This design was run with modified .lib files in place of the original ASAP7 PDK's. Gate delays, capacitances and power were changed (see the excerpt below), so these are not the results of the original ASAP7. The PDK's .lef, .gds and wire RC files are unchanged.

`config.mk`:
```
export PLATFORM = asap7
export DESIGN_NAME = hmmm_host_loader
export DESIGN_NICKNAME = d
export VERILOG_FILES = /design/src/rtl/hmmm_host_loader_pkg.sv /design/src/rtl/hmmm_host_loader_io_port.sv /design/src/rtl/hmmm_host_loader.sv
export SDC_FILE = /design/constraint.sdc
export NUM_CORES = 1
export LEC_CHECK = 0
export ABC_AREA = 1
export BUFFER_PORTS_ARGS = -buffer_cell BUFx2_ASAP7_75t_R
export CORE_UTILIZATION = 41
export CORNER = TC
export CTS_CLUSTER_SIZE = 30
export DETAILED_ROUTE_END_ITERATION = 16
export PLACE_DENSITY = 0.65
export SLEW_MARGIN = 30
export SYNTH_ARGS = -nofsm -noshare
export SYNTH_HDL_FRONTEND = slang
export SYNTH_SLANG_ARGS = --single-unit
export TC_NLDM_LIB_FILES = /design/modified/asap7sc7p5t_AO_RVT_TT_nldm_211120.lib /design/modified/asap7sc7p5t_INVBUF_RVT_TT_nldm_220122.lib /design/modified/asap7sc7p5t_OA_RVT_TT_nldm_211120.lib /design/modified/asap7sc7p5t_SIMPLE_RVT_TT_nldm_211120.lib /design/modified/asap7sc7p5t_SEQ_RVT_TT_nldm_220123.lib
```
`constraint.sdc`:
```
# times in ps, capacitances in fF
create_clock -name clk -period 450 [get_ports clk]
set_clock_uncertainty 20 [all_clocks]
set_input_delay 67.5 -clock clk [delete_from_list [all_inputs] [get_ports clk]]
set_output_delay 67.5 -clock clk [all_outputs]
set_load 1 [all_outputs]
```
`src/rtl/hmmm_host_loader_pkg.sv`:
```
// rtl/hmmm_host_loader_pkg.sv - shared widths, FSM states and error bit indices for the hmmm host loader
package hmmm_host_loader_pkg;
    localparam int DATA_W_DEF    = 16;
    localparam int ADDR_W_DEF    = 8;
    localparam int ERR_TRUNC     = 0;
    localparam int ERR_UNDERFLOW = 1;

    typedef enum logic [2:0] {
        ST_IDLE    = 3'd0,
        ST_PRE_RST = 3'd1,
        ST_LD_WAIT = 3'd2,
        ST_ADDR    = 3'd3,
        ST_DATA    = 3'd4,
        ST_BOOT    = 3'd5,
        ST_RUN     = 3'd6,
        ST_DONE    = 3'd7
    } state_t;
endpackage

```
`src/rtl/hmmm_host_loader_io_port.sv`:
```
// rtl/hmmm_host_loader_io_port.sv - RUN-phase servicing of core reads/writes on the shared bus
module hmmm_host_loader_io_port
    import hmmm_host_loader_pkg::*;
#(
    parameter int DATA_W = DATA_W_DEF
) (
    input  logic              clk,
    input  logic              rst,
    input  logic              run,
    input  logic              clr,
    input  logic              cpu_read,
    input  logic              cpu_write,
    input  logic              cpu_halt,
    input  logic [DATA_W-1:0] bus_i,
    input  logic [DATA_W-1:0] in_data,
    input  logic              in_valid,
    output logic [DATA_W-1:0] bus_o,
    output logic              bus_oe,
    output logic              in_ready,
    output logic [DATA_W-1:0] out_data,
    output logic              out_valid,
    output logic              underflow
);
    logic              rd_act;
    logic              rd_first;
    logic              wr_act;
    logic              rd_q;
    logic [DATA_W-1:0] rd_hold;

    // Halt outranks both requests; a read outranks a simultaneous write.
    assign rd_act   = run && cpu_read && !cpu_halt;
    assign wr_act   = run && cpu_write && !cpu_read && !cpu_halt;
    assign rd_first = rd_act && !rd_q;
    assign in_ready = rd_first && in_valid;
    assign bus_oe   = rd_act;

    // A read held over several cycles pops once and keeps presenting that word.
    always_comb begin
        bus_o = '0;
        if (rd_first) begin
            bus_o = in_valid ? in_data : '0;
        end else if (rd_act) begin
            bus_o = rd_hold;
        end
    end

    always_ff @(posedge clk) begin
        if (rst) begin
            rd_q      <= 1'b0;
            rd_hold   <= '0;
            out_data  <= '0;
            out_valid <= 1'b0;
            underflow <= 1'b0;
        end else begin
            rd_q      <= rd_act;
            out_valid <= wr_act;
            if (rd_first) begin
                rd_hold <= bus_o;
            end
            if (wr_act) begin
                out_data <= bus_i;
            end
            if (clr) begin
                underflow <= 1'b0;
            end else if (rd_first && !in_valid) begin
                underflow <= 1'b1;
            end
        end
    end
endmodule

```
`src/rtl/hmmm_host_loader.sv`:
```
// rtl/hmmm_host_loader.sv - program loader, boot sequencer and I/O host for the hmmm core (option HMMM_LOADER_CHECKSUM_EN adds csum)
module hmmm_host_loader
    import hmmm_host_loader_pkg::*;
#(
    parameter int DATA_W = DATA_W_DEF,
    parameter int ADDR_W = ADDR_W_DEF
) (
    input  logic              clk,
    input  logic              rst,
    input  logic              start,
    input  logic [DATA_W-1:0] s_data,
    input  logic              s_valid,
    input  logic              s_last,
    output logic              s_ready,
    output logic              cpu_rst,
    output logic              pgrm_addr,
    output logic              pgrm_data,
    input  logic              cpu_read,
    input  logic              cpu_write,
    input  logic              cpu_halt,
    input  logic [DATA_W-1:0] bus_i,
    output logic [DATA_W-1:0] bus_o,
    output logic              bus_oe,
    input  logic [DATA_W-1:0] in_data,
    input  logic              in_valid,
    output logic              in_ready,
    output logic [DATA_W-1:0] out_data,
    output logic              out_valid,
    output logic              busy,
    output logic              done,
    output logic [1:0]        err
`ifdef HMMM_LOADER_CHECKSUM_EN
    ,
    output logic [DATA_W-1:0] csum
`endif
);
    state_t            state;
    logic [ADDR_W-1:0] addr;
    logic [DATA_W-1:0] word;
    logic              last;
    logic              err_trunc;
    logic              ld_oe;
    logic [DATA_W-1:0] ld_bus;
    logic              start_acc;
    logic              io_oe;
    logic [DATA_W-1:0] io_bus;
    logic              underflow;

    assign start_acc = start && (state == ST_IDLE || state == ST_DONE);
    assign busy      = !(state == ST_IDLE || state == ST_DONE);
    assign done      = (state == ST_DONE);
    assign bus_oe    = ld_oe | io_oe;
    assign bus_o     = ld_oe ? ld_bus : io_bus;

    always_comb begin
        err                = '0;
        err[ERR_TRUNC]     = err_trunc;
        err[ERR_UNDERFLOW] = underflow;
    end

    always_ff @(posedge clk) begin
        if (rst) begin
            state     <= ST_IDLE;
            addr      <= '0;
            word      <= '0;
            last      <= 1'b0;
            err_trunc <= 1'b0;
            cpu_rst   <= 1'b1;
            s_ready   <= 1'b0;
            pgrm_addr <= 1'b0;
            pgrm_data <= 1'b0;
            ld_oe     <= 1'b0;
            ld_bus    <= '0;
        end else begin
            pgrm_addr <= 1'b0;
            pgrm_data <= 1'b0;
            ld_oe     <= 1'b0;
            ld_bus    <= '0;
            case (state)
                ST_IDLE, ST_DONE: begin
                    if (start_acc) begin
                        addr      <= '0;
                        err_trunc <= 1'b0;
                        cpu_rst   <= 1'b1;
                        state     <= ST_PRE_RST;
                    end
                end
                ST_PRE_RST: begin
                    cpu_rst <= 1'b0;
                    s_ready <= 1'b1;
                    state   <= ST_LD_WAIT;
                end
                ST_LD_WAIT: begin
                    if (s_valid) begin
                        word      <= s_data;
                        last      <= s_last;
                        s_ready   <= 1'b0;
                        pgrm_addr <= 1'b1;
                        ld_oe     <= 1'b1;
                        ld_bus    <= DATA_W'(addr);
                        state     <= ST_ADDR;
                    end
                end
                ST_ADDR: begin
                    pgrm_data <= 1'b1;
                    ld_oe     <= 1'b1;
                    ld_bus    <= word;
                    state     <= ST_DATA;
                end
                ST_DATA: begin
                    addr <= addr + 1'b1;
                    // Filling the last address ends the load even without s_last.
                    if (last || addr == {ADDR_W{1'b1}}) begin
                        err_trunc <= !last;
                        cpu_rst   <= 1'b1;
                        state     <= ST_BOOT;
                    end else begin
                        s_ready <= 1'b1;
                        state   <= ST_LD_WAIT;
                    end
                end
                ST_BOOT: begin
                    cpu_rst <= 1'b0;
                    state   <= ST_RUN;
                end
                ST_RUN: begin
                    if (cpu_halt) begin
                        state <= ST_DONE;
                    end
                end
                default: state <= ST_IDLE;
            endcase
        end
    end

`ifdef HMMM_LOADER_CHECKSUM_EN
    always_ff @(posedge clk) begin
        if (rst || start_acc) begin
            csum <= '0;
        end else if (state == ST_DATA) begin
            csum <= csum + word;
        end
    end
`endif

    hmmm_host_loader_io_port #(
        .DATA_W(DATA_W)
    ) u_io_port (
        .clk      (clk),
        .rst      (rst),
        .run      (state == ST_RUN),
        .clr      (start_acc),
        .cpu_read (cpu_read),
        .cpu_write(cpu_write),
        .cpu_halt (cpu_halt),
        .bus_i    (bus_i),
        .in_data  (in_data),
        .in_valid (in_valid),
        .bus_o    (io_bus),
        .bus_oe   (io_oe),
        .in_ready (in_ready),
        .out_data (out_data),
        .out_valid(out_valid),
        .underflow(underflow)
    );
endmodule
```
`asap7_excerpts/config.mk`:
```
# Some lines of asap7/config.mk
# The design's config.mk overrides what is set with ?=.
export DONT_USE_CELLS          = *x1p*_ASAP7* *xp*_ASAP7*
export DONT_USE_CELLS          += SDF* ICG*
export IO_PLACER_H             ?= M4
export IO_PLACER_V             ?= M5
export MIN_ROUTING_LAYER       ?= M2
export MIN_CLK_ROUTING_LAYER   ?= M4
export MAX_ROUTING_LAYER       ?= M7
```
`asap7_excerpts/tech.lef`:
```
# Some lines of asap7/lef/asap7_tech_1x_201209.lef
LAYER M2
  TYPE ROUTING ;
  DIRECTION HORIZONTAL ;
  WIDTH 0.018 ;
  PITCH 0.045 0.036 ;
END M2
LAYER M3
  TYPE ROUTING ;
  DIRECTION VERTICAL ;
  PITCH 0.036 ;
  WIDTH 0.018 ;
END M3
LAYER M4
  TYPE ROUTING ;
  DIRECTION HORIZONTAL ;
  PITCH 0.048 ;
  WIDTH 0.024 ;
END M4
LAYER M5
  TYPE ROUTING ;
  DIRECTION VERTICAL ;
  PITCH 0.048 ;
  WIDTH 0.024 ;
END M5
LAYER M6
  TYPE ROUTING ;
  DIRECTION HORIZONTAL ;
  PITCH 0.064 ;
  WIDTH 0.032 ;
END M6
LAYER M7
  TYPE ROUTING ;
  DIRECTION VERTICAL ;
  PITCH 0.064 ;
  WIDTH 0.032 ;
  TYPE ROUTING ;
  DIRECTION VERTICAL ;
END M7
# Some lines of asap7/lef/asap7sc7p5t_28_R_1x_220121a.lef
SITE asap7sc7p5t
  CLASS CORE ;
  SIZE 0.054 BY 0.270 ;
END asap7sc7p5t
```
`asap7_excerpts/setRC.tcl`:
```
# Some lines of asap7/setRC.tcl
# kohm/um and fF/um, for estimates until the routed wires are extracted.
set_layer_rc -layer M2 -resistance 4.62311E-02 -capacitance 1.84542E-01
set_layer_rc -layer M3 -resistance 3.63251E-02 -capacitance 1.53955E-01
set_layer_rc -layer M4 -resistance 2.03083E-02 -capacitance 1.89434E-01
set_layer_rc -layer M5 -resistance 1.93005E-02 -capacitance 1.71593E-01
set_layer_rc -layer M6 -resistance 1.18619E-02 -capacitance 1.76146E-01
set_layer_rc -layer M7 -resistance 1.25311E-02 -capacitance 1.47030E-01
set_wire_rc -signal -resistance 3.23151E-02 -capacitance 1.73323E-01
set_wire_rc -clock -resistance 5.13971E-02 -capacitance 1.44549E-01
```
`asap7_excerpts/modified/cells.lib`:
```
/* modified .lib: these are not the original PDK's values */
/* Excerpt of the modified library that the flow read. It holds, for a selection of cell families,
   the type with the most total area after synthesis of run 1. It also covers part of the worst
   setup path after synthesis of run 1. Delay tables are given for some arcs of that path, cut to
   the rows and columns near its slews and loads. Where several tables fit an arc's edges, the
   slowest sets its delay; tables that set no delay on this path are left out. Further tables are
   examples, with their first few index points only. Units and nominal conditions, the same in each
   file, are given once. Everything else is left out. */
/* /design/modified/asap7sc7p5t_AO_RVT_TT_nldm_211120.lib (modified) */
library (asap7sc7p5t_AO_RVT_TT_nldm_211120) {
  delay_model : table_lookup;
  capacitive_load_unit (1,ff);
  leakage_power_unit : "1pW";
  time_unit : "1ps";
  voltage_unit : "1V";
  nom_voltage : 0.7;
  lu_table_template (delay_template_7x7_x1) {
    variable_1 : input_net_transition;
    variable_2 : total_output_net_capacitance;
  }
  cell (AO22x1_ASAP7_75t_R) {
    area : 0.13122;
    pin (Y) {
      direction : output;
      function : "(A1 * A2) + (B1 * B2)";
      max_capacitance : 46.08;
      timing () {
        related_pin : "B1";
        timing_sense : positive_unate;
        timing_type : combinational;
        when : "(!A1 * A2 * B2)";
        cell_rise (delay_template_7x7_x1) {
          index_1 ("10, 20");
          index_2 ("0.72, 1.44");
          values ( \
            "27.8363, 32.4854", \
            "30.691, 35.3365" \
          );
        }
      }
    }
    pin (A1) {
      direction : input;
      capacitance : 0.265033;
    }
    pin (A2) {
      direction : input;
      capacitance : 0.290089;
    }
    pin (B1) {
      direction : input;
      capacitance : 0.281822;
    }
    pin (B2) {
      direction : input;
      capacitance : 0.300644;
    }
  }
  cell (AOI21x1_ASAP7_75t_R) {
    area : 0.11664;
    leakage_power () {
      value : 175.203;
    }
    pin (Y) {
      direction : output;
      function : "(!A1 * !B) + (!A2 * !B)";
      max_capacitance : 23.04;
    }
    pin (A1) {
      direction : input;
      capacitance : 0.789889;
    }
    pin (A2) {
      direction : input;
      capacitance : 0.683935;
    }
    pin (B) {
      direction : input;
      capacitance : 0.805403;
    }
  }
}
/* /design/modified/asap7sc7p5t_INVBUF_RVT_TT_nldm_220122.lib (modified) */
library (asap7sc7p5t_INVBUF_RVT_TT_nldm_211120) {
  lu_table_template (delay_template_7x7_x1) {
    variable_1 : input_net_transition;
    variable_2 : total_output_net_capacitance;
  }
  cell (BUFx2_ASAP7_75t_R) {
    area : 0.0729;
    leakage_power () {
      value : 201.91;
    }
    pin (Y) {
      direction : output;
      function : "A";
      max_capacitance : 92.16;
    }
    pin (A) {
      direction : input;
      capacitance : 0.448794;
    }
  }
  cell (BUFx6f_ASAP7_75t_R) {
    area : 0.1458;
    pin (Y) {
      direction : output;
      function : "A";
      max_capacitance : 184.32;
      timing () {
        related_pin : "A";
        timing_sense : positive_unate;
        timing_type : combinational;
        cell_rise (delay_template_7x7_x1) {
          index_1 ("10, 20, 40");
          index_2 ("2.88, 5.76");
          values ( \
            "24.6298, 28.2546", \
            "29.5883, 33.1983", \
            "37.0654, 40.7861" \
          );
        }
      }
    }
    pin (A) {
      direction : input;
      capacitance : 1.01041;
    }
  }
  cell (INVx1_ASAP7_75t_R) {
    area : 0.04374;
    leakage_power () {
      value : 55.2515;
    }
    pin (Y) {
      direction : output;
      function : "!A";
      max_capacitance : 46.08;
    }
    pin (A) {
      direction : input;
      capacitance : 0.576533;
    }
  }
  cell (INVx4_ASAP7_75t_R) {
    area : 0.08748;
    pin (Y) {
      direction : output;
      function : "!A";
      max_capacitance : 184.32;
      timing () {
        related_pin : "A";
        timing_sense : negative_unate;
        timing_type : combinational;
        cell_fall (delay_template_7x7_x1) {
          index_1 ("40, 80");
          index_2 ("2.88, 5.76, 11.52");
          values ( \
            "19.6658, 26.9778, 37.8065", \
            "25.6009, 35.7216, 50.754" \
          );
        }
      }
    }
    pin (A) {
      direction : input;
      capacitance : 2.1729;
    }
  }
}
/* /design/modified/asap7sc7p5t_OA_RVT_TT_nldm_211120.lib (modified) */
library (asap7sc7p5t_OA_RVT_TT_nldm_211120) {
  lu_table_template (delay_template_7x7_x1) {
    variable_1 : input_net_transition;
    variable_2 : total_output_net_capacitance;
  }
  power_lut_template (power_template_7x7_x1) {
    variable_1 : input_transition_time;
    variable_2 : total_output_net_capacitance;
  }
  cell (OA21x2_ASAP7_75t_R) {
    area : 0.10206;
    leakage_power () {
      value : 170.709;
    }
    pin (Y) {
      direction : output;
      function : "(A1 * B) + (A2 * B)";
      max_capacitance : 92.16;
      timing () {
        related_pin : "A1";
        timing_sense : positive_unate;
        timing_type : combinational;
        cell_rise (delay_template_7x7_x1) {
          index_1 ("5, 10");
          index_2 ("1.44, 2.88, 5.76");
          values ( \
            "22.7177, 26.6897, 33.5838", \
            "24.3557, 28.3251, 35.2106" \
          );
        }
      }
      internal_power () {
        related_pin : "B";
        when : "(!A1 * A2)";
        rise_power (power_template_7x7_x1) {
          index_1 ("5, 10, 20");
          index_2 ("1.44, 2.88");
          values ( \
            "0.199093, 0.208714", \
            "0.194849, 0.20418", \
            "0.190052, 0.194372" \
          );
        }
      }
    }
    pin (A1) {
      direction : input;
      capacitance : 0.460388;
    }
    pin (A2) {
      direction : input;
      capacitance : 0.48546;
    }
    pin (B) {
      direction : input;
      capacitance : 0.475303;
    }
  }
}
/* /design/modified/asap7sc7p5t_SIMPLE_RVT_TT_nldm_211120.lib (modified) */
library (asap7sc7p5t_SIMPLE_RVT_TT_nldm_211120) {
  lu_table_template (delay_template_7x7_x1) {
    variable_1 : input_net_transition;
    variable_2 : total_output_net_capacitance;
  }
  power_lut_template (power_template_7x7_x1) {
    variable_1 : input_transition_time;
    variable_2 : total_output_net_capacitance;
  }
  cell (AND2x4_ASAP7_75t_R) {
    area : 0.1458;
    pin (Y) {
      direction : output;
      function : "(A * B)";
      max_capacitance : 184.32;
      timing () {
        related_pin : "B";
        timing_sense : positive_unate;
        timing_type : combinational;
        cell_rise (delay_template_7x7_x1) {
          index_1 ("10, 20, 40");
          index_2 ("2.88, 5.76, 11.52");
          values ( \
            "20.9861, 24.7095, 31.2421", \
            "24.3122, 28.0261, 34.5577", \
            "29.4035, 33.2104, 39.8468" \
          );
        }
      }
    }
    pin (A) {
      direction : input;
      capacitance : 0.726202;
    }
    pin (B) {
      direction : input;
      capacitance : 0.700356;
    }
  }
  cell (AND3x1_ASAP7_75t_R) {
    area : 0.08748;
    leakage_power () {
      value : 129.98;
    }
    pin (Y) {
      direction : output;
      function : "(A * B * C)";
      max_capacitance : 46.08;
    }
    pin (A) {
      direction : input;
      capacitance : 0.418726;
    }
    pin (B) {
      direction : input;
      capacitance : 0.392641;
    }
    pin (C) {
      direction : input;
      capacitance : 0.392126;
    }
  }
  cell (NAND2x1_ASAP7_75t_R) {
    area : 0.08748;
    leakage_power () {
      value : 150.539;
    }
    pin (Y) {
      direction : output;
      function : "(!A) + (!B)";
      max_capacitance : 46.08;
      timing () {
        related_pin : "A";
        timing_sense : negative_unate;
        timing_type : combinational;
        cell_rise (delay_template_7x7_x1) {
          index_1 ("5, 10, 20");
          index_2 ("0.72, 1.44, 2.88");
          values ( \
            "17.1222, 22.0131, 31.5526", \
            "19.9526, 25.0041, 34.5117", \
            "25.9887, 30.9449, 40.5704" \
          );
        }
      }
    }
    pin (A) {
      direction : input;
      capacitance : 0.891165;
    }
    pin (B) {
      direction : input;
      capacitance : 0.891298;
    }
  }
  cell (NOR2x1_ASAP7_75t_R) {
    area : 0.08748;
    leakage_power () {
      value : 150.175;
    }
    pin (Y) {
      direction : output;
      function : "(!A * !B)";
      max_capacitance : 46.08;
      internal_power () {
        related_pin : "B";
        rise_power (power_template_7x7_x1) {
          index_1 ("5, 10, 20");
          index_2 ("0.72, 1.44");
          values ( \
            "0.303348, 0.309293", \
            "0.293731, 0.302878", \
            "0.287127, 0.292002" \
          );
        }
      }
    }
    pin (A) {
      direction : input;
      capacitance : 0.771047;
    }
    pin (B) {
      direction : input;
      capacitance : 0.783229;
    }
  }
  cell (NOR2x2_ASAP7_75t_R) {
    area : 0.1458;
    pin (Y) {
      direction : output;
      function : "(!A * !B)";
      max_capacitance : 92.16;
      timing () {
        related_pin : "B";
        timing_sense : negative_unate;
        timing_type : combinational;
        cell_rise (delay_template_7x7_x1) {
          index_1 ("20, 40");
          index_2 ("2.88, 5.76");
          values ( \
            "18.7317, 25.4916", \
            "23.98, 32.7003" \
          );
        }
      }
    }
    pin (A) {
      direction : input;
      capacitance : 1.48671;
    }
    pin (B) {
      direction : input;
      capacitance : 1.57914;
    }
  }
  cell (OR3x1_ASAP7_75t_R) {
    area : 0.08748;
    leakage_power () {
      value : 90.8836;
    }
    pin (Y) {
      direction : output;
      function : "(A) + (B) + (C)";
      max_capacitance : 46.08;
      timing () {
        related_pin : "A";
        timing_sense : positive_unate;
        timing_type : combinational;
        cell_rise (delay_template_7x7_x1) {
          index_1 ("5, 10");
          index_2 ("0.72, 1.44");
          values ( \
            "12.7725, 15.7104", \
            "14.3812, 17.3135" \
          );
        }
      }
    }
    pin (A) {
      direction : input;
      capacitance : 0.508698;
    }
    pin (B) {
      direction : input;
      capacitance : 0.475633;
    }
    pin (C) {
      direction : input;
      capacitance : 0.475879;
    }
  }
}
/* /design/modified/asap7sc7p5t_SEQ_RVT_TT_nldm_220123.lib (modified) */
library (asap7sc7p5t_SEQ_RVT_TT_nldm_220123) {
  lu_table_template (delay_template_7x7) {
    variable_1 : input_net_transition;
    variable_2 : total_output_net_capacitance;
  }
  power_lut_template (passive_power_template_7x1) {
    variable_1 : input_transition_time;
  }
  cell (DFFHQNx1_ASAP7_75t_R) {
    area : 0.2916;
    leakage_power () {
      value : 447.987;
    }
    pin (QN) {
      direction : output;
      function : "IQN";
      max_capacitance : 46.08;
      timing () {
        related_pin : "CLK";
        timing_sense : non_unate;
        timing_type : rising_edge;
        cell_rise (delay_template_7x7) {
          index_1 ("5, 10, 20");
          index_2 ("1.44, 2.88, 5.76");
          values ( \
            "52.2761, 60.2918, 73.7325", \
            "54.0246, 62.0421, 75.4809", \
            "57.3169, 65.3335, 78.7734" \
          );
        }
      }
    }
    pin (CLK) {
      direction : input;
      capacitance : 0.422515;
      internal_power () {
        when : "(!D * !QN)";
        fall_power (passive_power_template_7x1) {
          index_1 ("5, 10, 20");
          values ( \
            "0.952569, 0.946872, 0.93708" \
          );
        }
      }
    }
    pin (D) {
      direction : input;
      capacitance : 0.497352;
    }
    ff (IQN,IQNN) {
      clocked_on : "CLK";
      next_state : "!D";
    }
  }
}
```
(results with the modified .lib)
* The excerpt's cells in the synthesized netlist of run 1
** Instances and area
- DFFHQNx1 :: number 85, area of all instances 24.786 um2
- OA21x2 :: number 63, area of all instances 6.430 um2
- NOR2x1 :: number 57, area of all instances 4.986 um2
- INVx1 :: number 69, area of all instances 3.018 um2
- AOI21x1 :: number 24, area of all instances 2.799 um2
- AND3x1 :: number 30, area of all instances 2.624 um2
- AO22x1 :: number 15, area of all instances 1.968 um2
- BUFx2 :: number 20, area of all instances 1.458 um2
- BUFx6f :: number 8, area of all instances 1.166 um2
- NAND2x1 :: number 6, area of all instances 0.525 um2
- OR3x1 :: number 4, area of all instances 0.350 um2
- AND2x4 :: number 2, area of all instances 0.292 um2
- NOR2x2 :: number 1, area of all instances 0.146 um2
- INVx4 :: number 1, area of all instances 0.087 um2
- other types (14) :: number 109, area of all instances 11.970 um2
- all cells :: number 494, area of all instances 62.607 um2

* Cell delays on the worst setup path before layout of run 1
Ideal clock, no wire load.
** Launch
- Path type :: reg2out
- Clock arrival at the launching flip-flop :: 0.0 ps
** Arcs
- DFFHQNx1 :: arc CLK->QN, edges rise->rise, slew at the input 0.0 ps, load 4.07 fF, cell delay 64.1 ps, output arrival 64.1 ps
- INVx4 :: arc A->Y, edges rise->fall, slew at the input 47.4 ps, load 3.84 fF, cell delay 23.4 ps, output arrival 87.5 ps
- NOR2x2 :: arc B->Y, edges fall->rise, slew at the input 26.0 ps, load 3.88 fF, cell delay 22.9 ps, output arrival 110.3 ps
- AND3x2 :: arc A->Y, edges rise->rise, slew at the input 31.2 ps, load 3.19 fF, cell delay 40.8 ps, output arrival 151.1 ps
- AND2x4 :: arc B->Y, edges rise->rise, slew at the input 23.3 ps, load 2.42 fF, cell delay 24.6 ps, output arrival 175.7 ps
- BUFx6f :: arc A->Y, edges rise->rise, slew at the input 11.3 ps, load 2.82 fF, cell delay 25.2 ps, output arrival 200.9 ps
- AO22x1 :: arc B1->Y, edges rise->rise, slew at the input 12.9 ps, load 0.53 fF, cell delay 27.4 ps, output arrival 228.3 ps
- BUFx3 :: arc A->Y, edges rise->rise, slew at the input 15.4 ps, load 1.00 fF, cell delay 27.2 ps, output arrival 255.5 ps
** At the end point
- Arrival time :: 255.5 ps
- Required time :: 362.5 ps
- Slack :: 107.0 ps

(results with the modified .lib)
==> flow_summary.toml, run 1 <==
[sta]
fmax_mhz = 2320
finalSetupViolations = 0
fin_setup_tns_ps = 0
rsz0062_at_grt = "false"
hold_violations = 0
fin_crit_sh = 0.960
drv_slew = 0
tightest_slew_ps = 133
slew_headroom = 0.583
finalCriticalPeriod_ps = 432

[clock_network]
tritoncts = "built"
clk_pin_slew_ps = 41
cts_num_sinks = 85
worstSkewPairLatency_ps = 103
htreeDepth = 3
cts-root-buf = "BUFx4"
numCtsBuffers = 9
clockBufferDepth = 2

[worst_setup_path]
crit_type = "register to output pin"
cp.arrival_ps = 344
critical_path.max_stage_delay_ps = 61
cp_cell_sequence = "BUFx4f -> NOR2x1 -> AO21x1 -> AO22x1 -> BUFx2"
critPathBufInv = 2
crit_slowest_cell = "DFFHQNx1"
startpoint_type = "register"
cp.required_ps = 363
critPathMaxFanout = 18
worst_path_dominant_cell_family = "buffers and inverters"
cp-end-kind = "output pin"

[cells_and_area]
drive_above_1_share = 0.469
nNetsFinal = 713
final_common_cell = "BUFx2"
diodes = 0
area_growth_pct = 23.7
fin_area_um2 = 77.4
most-common-layout-cells = "187 x BUFx2, 84 x DFFHQNx1, 69 x INVx1"

[drt]
routedWlPerCell_um = 1.68
m3_wirelength_um = 587
drt-total-wl_mm = 1.26
antenna_left = 0
drt-vias-per-instance = 6.10
drc_errors = 0
via_count = 4581
wl_m2_um = 517
m4_length_um = 82
dr.first_iter.drc_count = 59
dr.pass1.iters = 2

[synthesis]
yosysSeqAreaShare = 0.396
yosysTopAreaCell = "DFFHQNx1"
ys_warn_count = 1
avgSynthCellArea_um2 = 0.127
yosysUniqueCellTypes = 28
synth_nets = 551
ys_seq_elements = 85
postSynthCellCount = 494
ys_top_cells_by_area = "DFFHQNx1 40%, OA21x2 10%, NOR2x1 8.0%, OAI21x1 5.4%, INVx1 4.8%"
netlist_area_um2 = 62.6
yosysTopAreaCellShare = 0.396

[job]
cap_violations = 0

[floorplanning]
initial_core_util = 0.419
fp.coreArea_um2 = 150
die_h_um = 14.4
die_area_um2 = 206
die_w_um = 14.4
ioPinCount = 100
rows = 45

[global_route]
grt-ovfl-total = 0
grt_use_m2 = 0.173
grt_pass1_vias = 4458
top_usage_layer = "M2"
m4_usage = 0.0211
grt_pass1_wl_mm = 2.03
grt_max_degree = 33
grt_usage = 0.0767
grtUsagem3 = 0.144

[placed_design]
gp_congestion = 0.544
port_buffers = 99
placed_cell_area_um2 = 67.8
hpwlAfterDp_um = 883

[pwr]
power_density_mw_per_mm2 = 9670
ir_drop_mv = 2.63
p_leak_nw = 106

[status]
outcome = "finished clean"

[min_path]
hold_class = "input port to register"
logic make-up (layout without fill, tap and decap cells):
logic type | after synthesis | after routing | share of synthesized area
AOI/OAI and AO/OA | 164 | 164 | 0.289
and+or+nand+nor | 124 | 125 | 0.178
buffers and inverters | 121 | 287 | 0.137
DFF | 85 | 85 | 0.396
sequential cells by signal, indices dropped and copies added (netlist names), 3 cells and up:
name                count
u_io_port.rd_hold      16
addr                    8
word                   16
ld_bus                 16
state                   3
u_io_port.out_data     16
cell usage after synthesis (all sizes together):
library cell	instances
OR3	4
AO21	23
OAI22	1
AND2	21
AOI21	24
NOR2	58
OAI21	29
AO22	15
AOI22	8
NAND2	8
AND3	32
DFFHQN	85
OA21	63
INV	74
BUF	47
OR2	1
AOI211	1
repair_timing:
| action | in CTS | in global routing |
|---|---|---|
| setup buffers | 5 | 1 |
| hold buffers | 88 | 0 |
| endpoints found under the setup margin | 18 | 15 |
| resized for setup | 2 | 1 |
| endpoints found under the hold margin | 57 | 0 |
| pin swaps | 1 | 0 |
| cloned | 1 | 0 |
layer usage:
metal  share of wire  vias to the layer above
M3              0.47                      218
M4             0.065                       81
M5             0.058                        0
M6                 0                        0
M7                 0                        -
M1                 -                     1915
M2              0.41                     2367
report_power, final:
| group | switching, mW | internal, mW |
|---|---|---|
| Clock | 0.0851 | 0.0583 |
| Sequential | 0.00911 | 0.424 |
| Combinational | 0.0778 | 0.0948 |
| Total | 0.172 | 0.577 |
worst register-to-register path: stages (launching register included):
cell and delay (ps):
DFFHQNx1 81, NOR2x2 25, BUFx3 43, NAND2x2 27
OR3x1 64, BUFx6f 68, OAI21x1 22, AOI21x1 20
final timing paths:
check                                    start                    end  slack, ps  cells after the start
worst max register to register        state[1]  u_io_port.out_data[2]         63                      7
worst max-delay path            u_io_port.rd_q               bus_o[8]         18                      5
worst min register to register         cpu_rst                cpu_rst         31                      1
worst min-delay path                  cpu_read         u_io_port.rd_q          7                      3
stage by stage:
step / util / hold WS (ps) / power (mW) / std cells / setup slack (ps)
floorplan: - / 30.2 / 0.584 / 494 / 107
global placement: 0.453 / 32.0 / 0.602 / 640 / 78.5
detailed placement: 0.453 / 32.2 / 0.603 / 640 / 73.6
CTS: 0.517 / 5.53 / 0.749 / 750 / 8.36
global route: 0.518 / 1.50 / 0.767 / 751 / 1.24
finish: 0.518 / 7.30 / 0.749 / 751 / 18.2
area by class of cell:
cell class,instances,area (um^2)
Timing Repair Buffer,197,14.7
Inverter,74,3.43
Multi-Input combinational cell,289,29.5
Fill cell,797,72.1
Sequential cell,85,24.8
Clock inverter,7,1.57
Clock buffer,9,0.919
Tap cell,90,2.62
Note: power is estimated with default switching activity, not from simulation.
==> run 2, diff against run 1 <==
--- a/config.mk
+++ b/config.mk
@@ -6,14 +6,16 @@
 export NUM_CORES = 1
 export LEC_CHECK = 0
 export ABC_AREA = 1
-export BUFFER_PORTS_ARGS = -buffer_cell BUFx2_ASAP7_75t_R
 export CORE_UTILIZATION = 41
 export CORNER = TC
 export CTS_CLUSTER_SIZE = 30
 export DETAILED_ROUTE_END_ITERATION = 16
-export PLACE_DENSITY = 0.65
+export DONT_BUFFER_PORTS = 1
+export PLACE_DENSITY = 0.59
 export SLEW_MARGIN = 30
 export SYNTH_ARGS = -nofsm -noshare
 export SYNTH_HDL_FRONTEND = slang
+export SYNTH_HIERARCHICAL = 1
+export SYNTH_MINIMUM_KEEP_SIZE = 0
 export SYNTH_SLANG_ARGS = --single-unit
 export TC_NLDM_LIB_FILES = /design/modified/asap7sc7p5t_AO_RVT_TT_nldm_211120.lib /design/modified/asap7sc7p5t_INVBUF_RVT_TT_nldm_220122.lib /design/modified/asap7sc7p5t_OA_RVT_TT_nldm_211120.lib /design/modified/asap7sc7p5t_SIMPLE_RVT_TT_nldm_211120.lib /design/modified/asap7sc7p5t_SEQ_RVT_TT_nldm_220123.lib
(results with the modified .lib)
==> run 2 against run 1 <==
Net effect: first-iteration DRC count increased by 24%; die area up 7.8%; global-route usage up 0.054 points; utilization down 3.9 points; power is 1.8% lower; synthesized cell count up 16%; wire length is 9.2% higher; clock power down 15%; maximum frequency grew 0.52%; cell area up 0.72%; sequential share of layout area fell by 0.17 points.
==> flow_summary.toml, run 2 <==
[status]
outcome = "finished clean"

[synthesis]
ys.flop_type = "DFFHQNx1"
synth_comb_area_leader = "simple AND/OR/NAND/NOR gates"
yosysUniqueCellTypes = 33
synthSimpleGateAreaFrac = 0.268
ys_top_cells_by_area = "DFFHQNx1 36%, NOR2x1 9.2%, OAI21x1 7.3%, OA21x2 6.3%, INVx1 6.1%"
synth_fa_ha_area_frac = 0
postSynthCellCount = 574
yosysTopAreaCellShare = 0.363
netlist_area_um2 = 68.3
ys_warn_count = 33
synth_nets = 631
yosysSeqAreaShare = 0.363
yosysTopAreaCell = "DFFHQNx1"
synth_compound_area_frac = 0.229
synth_xor_area_frac = 0
synthArstFlopShare = 0
avgSynthCellArea_um2 = 0.119
synth.top_cells.by_count = "95 x INVx1, 85 x DFFHQNx1, 72 x NOR2x1"
ys_seq_elements = 85
yosysMostFrequentCell = "INVx1"

[placed_design]
port_buffers = 0
placedCellCount = 622
gp_congestion = 0.544
hpwlAfterDp_um = 994

[global_route]
grt_max_degree = 34
grt_pass1_vias = 4559
grt_usage = 0.0772
grt-ovfl-total = 0
grt_pass1_wl_mm = 2.22

[cells_and_area]
fin_cells = 769
diodes = 0
final_common_cell = "BUFx2"
drive_above_1_share = 0.422
nNetsFinal = 729
most-common-layout-cells = "129 x BUFx2, 93 x INVx1, 81 x DFFHQNx1"
area_growth_pct = 14.3

[clock_network]
worstSkewPairLatency_ps = 99
clk_pin_slew_ps = 36
clockBufferDepth = 2
tritoncts = "built"
cts_num_sinks = 85
cts-root-buf = "BUFx4"
numCtsBuffers = 9
htreeDepth = 3

[worst_setup_path]
crit_type = "register to output pin"
cpMostUsedCell = "INVx2"
r2r-end = "word[5]"
startpoint_type = "register"
r2r_cells = 7
critical_path.max_stage_delay_ps = 63
cp-end-kind = "output pin"
reg2reg_setup_slack_ps = 40
cp.required_ps = 363
startpoint = "state[0]"
cp.arrival_ps = 342
crit_slowest_cell = "DFFHQNx1"
crit_path_end = "bus_o[7]"
cp_cell_sequence = "INVx2 -> OR3x1 -> INVx2 -> AND3x4 -> AND2x2 -> AO21x1"
r2r-start = "state[2]"
critPathMaxFanout = 19

[job]
cap_violations = 0

[drt]
antenna_left = 0
dr.pass1.iters = 3
routedWlPerCell_um = 1.79
dr.first_iter.drc_count = 73
drt-total-wl_mm = 1.38
drt-vias-per-instance = 5.96
drc_errors = 0
via_count = 4587

[floorplanning]
die_w_um = 14.9
ioPinCount = 100
initial_core_util = 0.419
rows = 47
die_area_um2 = 222
fp.coreArea_um2 = 163
die_h_um = 14.9

[sta]
finalCriticalPeriod_ps = 430
hold_violations = 0
tightest_slew_ps = 156
fin_crit_sh = 0.955
slew_headroom = 0.512
fmax_mhz = 2330
rsz0062_at_grt = "false"
drv_slew = 0
fin_setup_tns_ps = 0
finalSetupViolations = 0

[pwr]
ir_drop_mv = 2.85
power_uw = 736
power_density_mw_per_mm2 = 9430
p_leak_nw = 113

[min_path]
hold_class = "input port to register"
-- run 2: how the worst min path moves through the flow --
stage               from                  end  slack (ps)  cells past startpoint
2_1_floorplan    cpu_rst              cpu_rst          30                      1
3_3_place_gp     cpu_rst              cpu_rst          32                      1
3_5_place_dp     cpu_rst              cpu_rst          32                      1
4_1_cts        s_data[1]              word[1]         0.3                      3
5_1_grt            start  u_io_port/underflow           5                      5
6_report        cpu_halt             state[1]           7                      4
-- run 2: per-layer routing --
metal	vias to the layer above	wire, um	track usage
M1	1961	-	-
M2	2386	565	0.169
M3	175	678	0.157
M4	65	79	0.0273
M5	0	52	0.0211
M6	0	0	0
M7	-	0	0
-- run 2: what timing repair did --
action,in CTS,in global routing
setup buffers,1,3
setup endpoints to repair,18,17
resized for setup,6,2
hold endpoints to repair,62,10
pin swaps,0,0
hold buffers,119,10
-- run 2: per-stage QoR --
| step | cell area, um^2 | setup slack, ps | hold slack [ps] | utilization |
|---|---|---|---|---|
| detailed placement | 66.7 | 58.6 | 32.4 | 0.409 |
| finish | 78.0 | 20.4 | 7.48 | 0.478 |
| floorplan | 68.3 | 25.3 | 30.2 | - |
| CTS | 77.0 | 1.12 | 0.292 | 0.472 |
| global route | 78.0 | 1.72 | 4.93 | 0.478 |
| global placement | 66.7 | 68.2 | 31.8 | 0.409 |
-- run 2: area by class of cell --
class                   instances  area (um^2)
clock buffers                  10         1.04
well taps                      94         2.74
flip-flops and latches         85         24.8
fillers                       882         85.1
multi-input cells             335         34.0
clock inverters                 4        0.306
inverters                     103         4.86
repair buffers                138         10.2
-- run 2: power breakdown --
part	leakage (nW)	switching (mW)	internal [mW]	total [mW]
sequential	36.8	0.0123	0.423	0.435
combinational	73.8	0.0798	0.0983	0.178
clock	2.15	0.0694	0.0529	0.122
total	113	0.162	0.574	0.736
-- run 2: cell families (layout without fill, tap and decap cells) --
family                 count (synthesis)  in the layout
AOI/OAI and AO/OA                    146            146
buffers and inverters                154            255
DFF                                   85             85
and+or+nand+nor                      189            189
-- run 2: worst max-delay path: cells and delay by family, from the launching register on --
kind / cells / cell delay [ps]
and+or+nand+nor: 3 / 107
DFF: 1 / 63
buffers and inverters: 2 / 43
AOI/OAI and AO/OA: 1 / 28
==> run 3, diff against run 2 <==
--- a/config.mk
+++ b/config.mk
@@ -12,6 +12,7 @@
 export DETAILED_ROUTE_END_ITERATION = 16
 export DONT_BUFFER_PORTS = 1
 export PLACE_DENSITY = 0.59
+export RECOVER_POWER = 50
 export SLEW_MARGIN = 30
 export SYNTH_ARGS = -nofsm -noshare
 export SYNTH_HDL_FRONTEND = slang
(results with the modified .lib)
==> run 3 against run 2 <==
Net effect: critical path type unchanged; maximum frequency about the same; final cell count is the same; cell area about the same; sequential power barely moved; largest cell class unchanged; non-clock buffer count unchanged; sequential share of layout area is essentially flat; first-iteration DRC count is the same.
==> flow_summary.toml, run 3 (synthesized netlist as in run 2, its figures left out) <==
[status]
outcome = "finished clean"

[sta]
finalSetupViolations = 0
rsz0062_at_grt = "false"
drv_slew = 0
tightest_slew_ps = 229
fin_setup_tns_ps = 0
hold_violations = 0
finalCriticalPeriod_ps = 429
hold-worst-slack_ps = 7.49
fin_crit_sh = 0.954
fmax_mhz = 2330
slew_headroom = 0.284

[drt]
dr.first_iter.drc_count = 73
drt-vias-per-instance = 5.96
drc_errors = 0
via_count = 4584
routedWlPerCell_um = 1.79
dr.pass1.iters = 3
antenna_left = 0
drt-total-wl_mm = 1.38

[placed_design]
gp_congestion = 0.544
hpwlAfterDp_um = 994
port_buffers = 0

[cells_and_area]
diodes = 0
most-common-layout-cells = "130 x BUFx2, 94 x INVx1, 81 x DFFHQNx1"
nNetsFinal = 729
area_growth_pct = 14.2
drive_above_1_share = 0.419
final_common_cell = "BUFx2"
utilization = 0.478

[clock_network]
clockBufferDepth = 2
tritoncts = "built"
cts-root-buf = "BUFx4"
numCtsBuffers = 9
cts_num_sinks = 85
worstSkewPairLatency_ps = 99
clk_pin_slew_ps = 36
htreeDepth = 3

[min_path]
hold_class = "input port to register"
whs_endpoint = "state[1]"
hold_depth = 4
min_from = "cpu_halt"

[worst_setup_path]
r2r-start = "state[2]"
cp.arrival_ps = 342
crit_type = "register to output pin"
r2r_cells = 7
critPathMaxFanout = 19
cp.required_ps = 363
reg2reg_setup_slack_ps = 27
startpoint_type = "register"
cp-end-kind = "output pin"
r2r-end = "word[5]"

[pwr]
power_density_mw_per_mm2 = 9430
p_leak_nw = 113
ir_drop_mv = 2.85
power_uw = 736

[floorplanning]
initial_core_util = 0.419
die_area_um2 = 222
rows = 47
fp.coreArea_um2 = 163
die_w_um = 14.9
ioPinCount = 100
die_h_um = 14.9

[job]
cap_violations = 0

[global_route]
grt_pass1_wl_mm = 2.22
grt_max_degree = 34
grt_pass1_vias = 4559
grt-ovfl-total = 0
grt_usage = 0.0772
==> run 3: worst max-delay path, cell delays in order, from the launching register on <==
cell      delay (ps)
DFFHQNx1          63
INVx2             21
OR3x1             38
INVx2             21
AND3x4            43
AND2x2            26
AO21x1            28
==> run 3: cell type report <==
| cell class | count | area [um^2] |
|---|---|---|
| inverters | 103 | 4.84 |
| clock buffers | 10 | 1.04 |
| well taps | 94 | 2.74 |
| clock inverters | 4 | 0.306 |
| flip-flops and latches | 85 | 24.8 |
| repair buffers | 138 | 10.2 |
| multi-input cells | 335 | 34.0 |
| fillers | 884 | 85.1 |
==> run 3: worst max-delay path by stage <==
stage	from	to	slack, ps
after floorplan	state[0]	bus_o[0]	25
after global placement	state[2]	bus_oe	68
after detailed placement	state[2]	s_ready	59
after CTS	state[0]	bus_o[5]	1
after global routing	state[0]	bus_o[7]	2
final	state[0]	bus_o[7]	21
==> run 3: report_power, final <==
group / internal [mW] / leakage (nW) / switching, mW / total, mW
sequential: 0.423 / 36.8 / 0.0123 / 0.435
combinational: 0.0982 / 73.6 / 0.0797 / 0.178
clock: 0.0529 / 2.15 / 0.0694 / 0.122
==> run 3: metal layers <==
metal | global-route usage | wire, um
M5 | 0.0211 | 52
M2 | 0.169 | 565
M3 | 0.157 | 677
M6 | 0 | 0
M7 | 0 | 0
M4 | 0.0273 | 79
==> run 3: through the flow <==
| stage | setup slack (ps) | instances | instance area [um^2] |
|---|---|---|---|
| CTS | 1.12 | 756 | 77.0 |
| floorplan | 25.3 | 574 | 68.3 |
| global placement | 68.2 | 622 | 66.7 |
| global route | 1.74 | 769 | 78.0 |
| detailed placement | 58.6 | 622 | 66.7 |
| finish | 20.6 | 769 | 78.0 |
==> run 3: what timing repair did <==
action,CTS,global route
endpoints found under the setup margin,18,17
setup buffers,1,3
hold buffers,119,10
endpoints found under the hold margin,62,10
gates resized for setup,6,2
